### config.mk
export PLATFORM = ihp-sg13g2
export DESIGN_NAME = seq_nr_divider
export DESIGN_NICKNAME = d
export VERILOG_FILES = /design/src/rtl/seq_nr_divider_pkg.sv /design/src/rtl/seq_nr_divider_addsub.sv /design/src/rtl/seq_nr_divider.sv
export SDC_FILE = /design/constraint.sdc
export NUM_CORES = 1
export LEC_CHECK = 0
export BUFFER_PORTS_ARGS = -buffer_cell sg13g2_buf_2
export CAP_MARGIN = 20
export CORE_MARGIN = 20
export CORE_UTILIZATION = 26
export DETAILED_ROUTE_END_ITERATION = 10
export GPL_ROUTABILITY_DRIVEN = 0
export PLACE_DENSITY = 0.41
export SLEW_MARGIN = 20
export SYNTH_ARGS = -nofsm -noshare
export SYNTH_HDL_FRONTEND = slang
export SYNTH_HIERARCHICAL = 1
export SYNTH_SLANG_ARGS = --single-unit
### constraint.sdc
create_clock -name clk -period 2.37 [get_ports clk]
set_input_delay 0.1185 -clock clk [delete_from_list [all_inputs] [get_ports clk]]
set_output_delay 0.1185 -clock clk [all_outputs]
set_load 0.01 [all_outputs]
### src/rtl/seq_nr_divider_pkg.sv
// Shared definitions for the sequential non-restoring divider: FSM encoding,
// default operand width and the iteration-counter width helper.
package seq_nr_divider_pkg;

    localparam int DEF_WIDTH = 8;

    typedef enum logic [1:0] {
        S_IDLE = 2'd0,
        S_ITER = 2'd1,
        S_FIX  = 2'd2,
        S_DONE = 2'd3
    } state_t;

    // Counter must hold WIDTH-1; never narrower than one bit.
    function automatic int cnt_width(input int width);
        return (width > 2) ? $clog2(width) : 1;
    endfunction

endpackage

### src/rtl/seq_nr_divider_addsub.sv
// N-bit ripple-carry add/subtract cell: o_sum = i_a + (i_b ^ {N{i_sub}}) + i_sub.
// The carry out of the top bit is never formed.
module seq_nr_divider_addsub #(
    parameter int N = 9
) (
    input  logic [N-1:0] i_a,
    input  logic [N-1:0] i_b,
    input  logic         i_sub,
    output logic [N-1:0] o_sum
);

    logic [N-1:0] w_b;
    logic [N-1:0] w_c;

    assign w_b    = i_b ^ {N{i_sub}};
    assign w_c[0] = i_sub;

    generate
        for (genvar gi = 0; gi < N; gi++) begin : g_bit
            assign o_sum[gi] = i_a[gi] ^ w_b[gi] ^ w_c[gi];
            if (gi < N - 1) begin : g_carry
                assign w_c[gi+1] = (i_a[gi] & w_b[gi]) | (w_c[gi] & (i_a[gi] ^ w_b[gi]));
            end
        end
    endgenerate

endmodule

### src/rtl/seq_nr_divider.sv
// Multi-cycle non-restoring divider, one quotient bit per clock, start/done handshake.
// Optional macro DIV_SIGNED_EN: two's-complement operands with truncation toward zero.
module seq_nr_divider
    import seq_nr_divider_pkg::*;
#(
    parameter int WIDTH = DEF_WIDTH
) (
    input  logic             clk,
    input  logic             rst_n,
    input  logic             start,
    input  logic [WIDTH-1:0] dividend,
    input  logic [WIDTH-1:0] divisor,
    output logic             busy,
    output logic             done,
    output logic [WIDTH-1:0] quotient,
    output logic [WIDTH-1:0] remainder,
    output logic             div_by_zero
);

    localparam int CNT_W = cnt_width(WIDTH);

    state_t           r_state;
    state_t           w_state_next;
    logic             w_accept;
    logic             w_div_zero;
    logic [CNT_W-1:0] r_cnt;
    logic [WIDTH:0]   r_p;
    logic [WIDTH-1:0] r_q;
    logic [WIDTH-1:0] r_d;
    logic [WIDTH-1:0] r_quot;
    logic [WIDTH-1:0] r_rem;
    logic             r_dbz;

    logic [WIDTH-1:0] w_dvd_mag;
    logic [WIDTH-1:0] w_dvs_mag;
    logic [WIDTH:0]   w_as_a;
    logic [WIDTH:0]   w_sum;
    logic             w_as_sub;
    logic [WIDTH-1:0] w_rem_base;
    logic [WIDTH-1:0] w_quot_fix;
    logic [WIDTH-1:0] w_rem_fix;

    assign w_div_zero = (divisor == '0);

    // ITER: shifted partial remainder +/- D; FIX: P + D (used only when P is negative).
    assign w_as_a   = (r_state == S_FIX) ? r_p : {r_p[WIDTH-1:0], r_q[WIDTH-1]};
    assign w_as_sub = (r_state == S_FIX) ? 1'b0 : ~r_p[WIDTH];

    seq_nr_divider_addsub #(
        .N (WIDTH + 1)
    ) u_addsub (
        .i_a   (w_as_a),
        .i_b   ({1'b0, r_d}),
        .i_sub (w_as_sub),
        .o_sum (w_sum)
    );

    assign w_rem_base = r_p[WIDTH] ? w_sum[WIDTH-1:0] : r_p[WIDTH-1:0];

`ifdef DIV_SIGNED_EN
    logic r_neg_q;
    logic r_neg_r;

    assign w_dvd_mag  = dividend[WIDTH-1] ? ('0 - dividend) : dividend;
    assign w_dvs_mag  = divisor[WIDTH-1]  ? ('0 - divisor)  : divisor;
    assign w_quot_fix = r_neg_q ? ('0 - r_q) : r_q;
    assign w_rem_fix  = r_neg_r ? ('0 - w_rem_base) : w_rem_base;
`else
    assign w_dvd_mag  = dividend;
    assign w_dvs_mag  = divisor;
    assign w_quot_fix = r_q;
    assign w_rem_fix  = w_rem_base;
`endif

    always_ff @(posedge clk or negedge rst_n) begin
        if (!rst_n) begin
            r_state <= S_IDLE;
        end else begin
            r_state <= w_state_next;
        end
    end

    always_comb begin
        w_state_next = r_state;
        w_accept     = 1'b0;
        busy         = (r_state != S_IDLE);
        done         = (r_state == S_DONE);
        case (r_state)
            S_IDLE: begin
                if (start) begin
                    w_accept     = 1'b1;
                    w_state_next = w_div_zero ? S_DONE : S_ITER;
                end
            end
            S_ITER:  if (r_cnt == '0) w_state_next = S_FIX;
            S_FIX:   w_state_next = S_DONE;
            S_DONE:  w_state_next = S_IDLE;
            default: w_state_next = S_IDLE;
        endcase
    end

    always_ff @(posedge clk or negedge rst_n) begin
        if (!rst_n) begin
            r_cnt  <= '0;
            r_p    <= '0;
            r_q    <= '0;
            r_d    <= '0;
            r_quot <= '0;
            r_rem  <= '0;
            r_dbz  <= 1'b0;
`ifdef DIV_SIGNED_EN
            r_neg_q <= 1'b0;
            r_neg_r <= 1'b0;
`endif
        end else begin
            if (w_accept) begin
                r_dbz <= w_div_zero;
                if (w_div_zero) begin
                    r_quot <= '1;
                    r_rem  <= dividend;
                end else begin
                    r_d   <= w_dvs_mag;
                    r_q   <= w_dvd_mag;
                    r_p   <= '0;
                    r_cnt <= CNT_W'(WIDTH - 1);
`ifdef DIV_SIGNED_EN
                    r_neg_q <= dividend[WIDTH-1] ^ divisor[WIDTH-1];
                    r_neg_r <= dividend[WIDTH-1];
`endif
                end
            end
            if (r_state == S_ITER) begin
                r_p   <= w_sum;
                r_q   <= {r_q[WIDTH-2:0], ~w_sum[WIDTH]};
                r_cnt <= r_cnt - 1'b1;
            end
            if (r_state == S_FIX) begin
                r_quot <= w_quot_fix;
                r_rem  <= w_rem_fix;
            end
        end
    end

    assign quotient    = r_quot;
    assign remainder   = r_rem;
    assign div_by_zero = r_dbz;

endmodule

==> flow_metrics.env <==
export IMPL_status="complete, no violations"
export IMPL_rr_startpoint="r_state[1]$_DFFE_PN0P_"
export IMPL_cts_tree="built"
export IMPL_relSlewSlack_pct=88.34
export IMPL_drc=0
export IMPL_ys_ff_latch=47
export IMPL_critPathLaunchType="flop"
export IMPL_num_rows=37
export IMPL_yosys_most_used_dff="dfrbpq_1"
export IMPL_setup_viol=0
export IMPL_fp_dieW_um=185.9
export IMPL_startpoint="r_state[1]$_DFFE_PN0P_"
export IMPL_worst_r2r_setup_slack_ns=0.16
export IMPL_hold_class="in -> reg"
export IMPL_fin_nets=454
export IMPL_critPathMaxStageDelay_ns=0.30
export IMPL_worst_pin_slew_ns=0.2924
export IMPL_syn_area_um2=5534
export IMPL_drt_wl_total_mm=12.33
export IMPL_crit_type="reg -> reg"
export IMPL_clock_sinks=47
export IMPL_slew_violations=0
export IMPL_syn_to_final_growth_pct=13.38
export IMPL_period_needed_ns=2.210
export IMPL_drv_fanout=0
export IMPL_cts_root_buf="buf_8"
export IMPL_reg2reg_to="remainder[7]$_DFFE_PN0P_"
export IMPL_io_buffers=37
export IMPL_skew_ns=0.004831
export IMPL_grt_pass1_wl_mm=18.94
export IMPL_yosys_warnings=4
export IMPL_die_h_um=185.9
export IMPL_clk_latency_ns=0.18
export IMPL_cp_depth=15
export IMPL_netlist_instances=356
export IMPL_maxCapViolCount=0
export IMPL_cp_buffers_inverters=3
export IMPL_worstPathRequired_ns=2.43
export IMPL_coreArea_um2=20340
export IMPL_numCtsBuffers=9
export IMPL_taps=0
export IMPL_hpwl_mm=9.583
export IMPL_synth_distinct_cells=36
export IMPL_drt_antenna_violating_nets=0
export IMPL_cp_end_kind="flop"
export IMPL_r2r_cells=15
export IMPL_min_from="divisor[5]"
export IMPL_hold_viol=0
export IMPL_postSynthAreaPerCell_um2=15.54
export IMPL_vias_per_cell=6.433
export IMPL_cp_slowest_cell="a221oi_1"
export IMPL_n_antenna_cell=0
export IMPL_grt_pass1_vias=2881
export IMPL_seq_area_frac_synth_pct=41.61
export IMPL_ctsHoldBuffers=0
export IMPL_wl_per_cell_um=28.42
export IMPL_cp_cell_sequence="inv_2, nor2_2, nor2_2, buf_1, nand3b_1, a21oi_1, nor4_1, a21o_2, a221oi_1, buf_1, nand3_1, xnor2_1, mux2_1, a22oi_1, o21ai_1"
export IMPL_crit_path_max_fanout=8
export IMPL_antenna_found_initial=0
export IMPL_cts_buffer_depth=2
export IMPL_critPathTopFamily="compound AO/OA/AOI/OAI gates"
export IMPL_grt_remaining_overflow=0
export IMPL_grt_total_usage_pct=4.860
export IMPL_drive_above_1_share_pct=15.67
export IMPL_firstDrtPassIters=4
export IMPL_clkSlewWorstSetupHoldPaths_ns=0.03
export IMPL_die_area_um2=34560
export IMPL_initialDrtViolationCount=118
export IMPL_worstPathArrival_ns=2.27
export IMPL_io_pins=38
export IMPL_fmax_ghz=0.4524
export IMPL_fin_tns_setup_ns=0
export IMPL_grt_max_degree=9
export IMPL_worstSetupEndpoint="remainder[7]$_DFFE_PN0P_"
export IMPL_start_util_pct=27.21
export IMPL_htreeDepth=3
export IMPL_num_vias=2792
export IMPL_fin_crit_sh_pct=93.26
per-layer routing:
metal	up-vias	wire length, um	global-route usage (%)
Metal5	-	10	0
Metal4	4	245	0
Metal3	61	5730	8.043
Metal2	1288	6346	11.80
Metal1	1439	-	-
cell usage in the layout (no fill, tap or decap), drive strengths merged, types with 3 or more instances in the layout:
master and instances:
buf 96, dfrbpq 47, inv 35, o21ai 31, nand2 31, a22oi 28
a21oi 25, mux2 24, xnor2 19, nor2 17, nand3 11, nand2b 8
nor3 7, or2 7, a21o 7, and3 6, nand4 6, xor2 6
and2 4, a221oi 4, nor4 4, nand3b 3
cell type report:
cell class,count,area [um2]
Fill cell,1405,14070
Clock buffer,9,212.3
Timing Repair Buffer,87,707.6
Sequential cell,47,2304
Inverter,34,188.7
Multi-Input combinational cell,254,2841
Tie cell,2,14.52
Clock inverter,1,5.443
sequential cells by signal (all words and copies together) (netlist names):
signal       flops
r_p              9
r_cnt            3
r_d              8
div_by_zero      1
r_state          2
r_q              8
remainder        8
quotient         8
synth_stat cells (7+ instances only):
| library cell | count | area (um2) |
|---|---|---|
| a22oi_1 | 28 | 303.8 |
| or2_1 | 7 | 63.50 |
| dfrbpq_1 | 47 | 2302 |
| o21ai_1 | 31 | 281.2 |
| xnor2_1 | 19 | 275.8 |
| nand3_1 | 11 | 99.79 |
| nand2_1 | 30 | 217.7 |
| inv_1 | 34 | 185.1 |
| a21o_1 | 7 | 88.91 |
| nand2b_1 | 8 | 72.58 |
| nor3_1 | 7 | 63.50 |
| nor2_1 | 14 | 101.6 |
| buf_1 | 14 | 101.6 |
| a21oi_1 | 24 | 217.7 |
| mux2_1 | 24 | 435.5 |
kinds of logic after synthesis:
group / count (synthesis) / share of synthesized area [%]
buffers and inverters: 54 / 7.280
xor gates and xnor gates: 25 / 6.559
AOI/OAI and AO/OA: 95 / 17.43
DFF: 47 / 41.61
and+or+nand+nor: 109 / 18.43
muxes: 25 / 8.559
other: 1 / 0.1312
repair_timing:
| item | 4_1_cts | 5_1_grt |
|---|---|---|
| gates resized for setup | 0 | 11 |
| hold endpoints to repair | 0 | 0 |
| endpoints found under the setup margin | 0 | 4 |
| setup buffers | 0 | 12 |
stage by stage:
step / util [%] / worst slack [ns] / cell area (um2) / std cells / hold slack, ns
2_1_floorplan: - / 0.002724 / 5547 / 357 / 0.2155
5_1_grt: 30.84 / -0.02871 / 6274 / 434 / 0.1397
3_3_place_gp: 29.21 / 0.1267 / 5942 / 412 / 0.2762
3_5_place_dp: 29.21 / 0.06065 / 5942 / 412 / 0.2771
4_1_cts: 30.28 / 0.04760 / 6160 / 422 / 0.1334
6_report: 30.84 / 0.1597 / 6274 / 434 / 0.1438
how the worst min path moves through the flow:
| stage | end | cells after the start |
|---|---|---|
| floorplan | div_by_zero$_DFFE_PN0P_ | 0 |
| CTS | r_d[5]$_DFFE_PN0P_ | 2 |
| global route | r_d[1]$_DFFE_PN0P_ | 2 |
| finish | r_d[5]$_DFFE_PN0P_ | 2 |
| detailed placement | quotient[7]$_DFFE_PN0P_ | 2 |
| global placement | quotient[3]$_DFFE_PN0P_ | 2 |
Power is not shown: default switching activity piles up to over one toggle a cycle in this logic, so the estimate is an artifact.
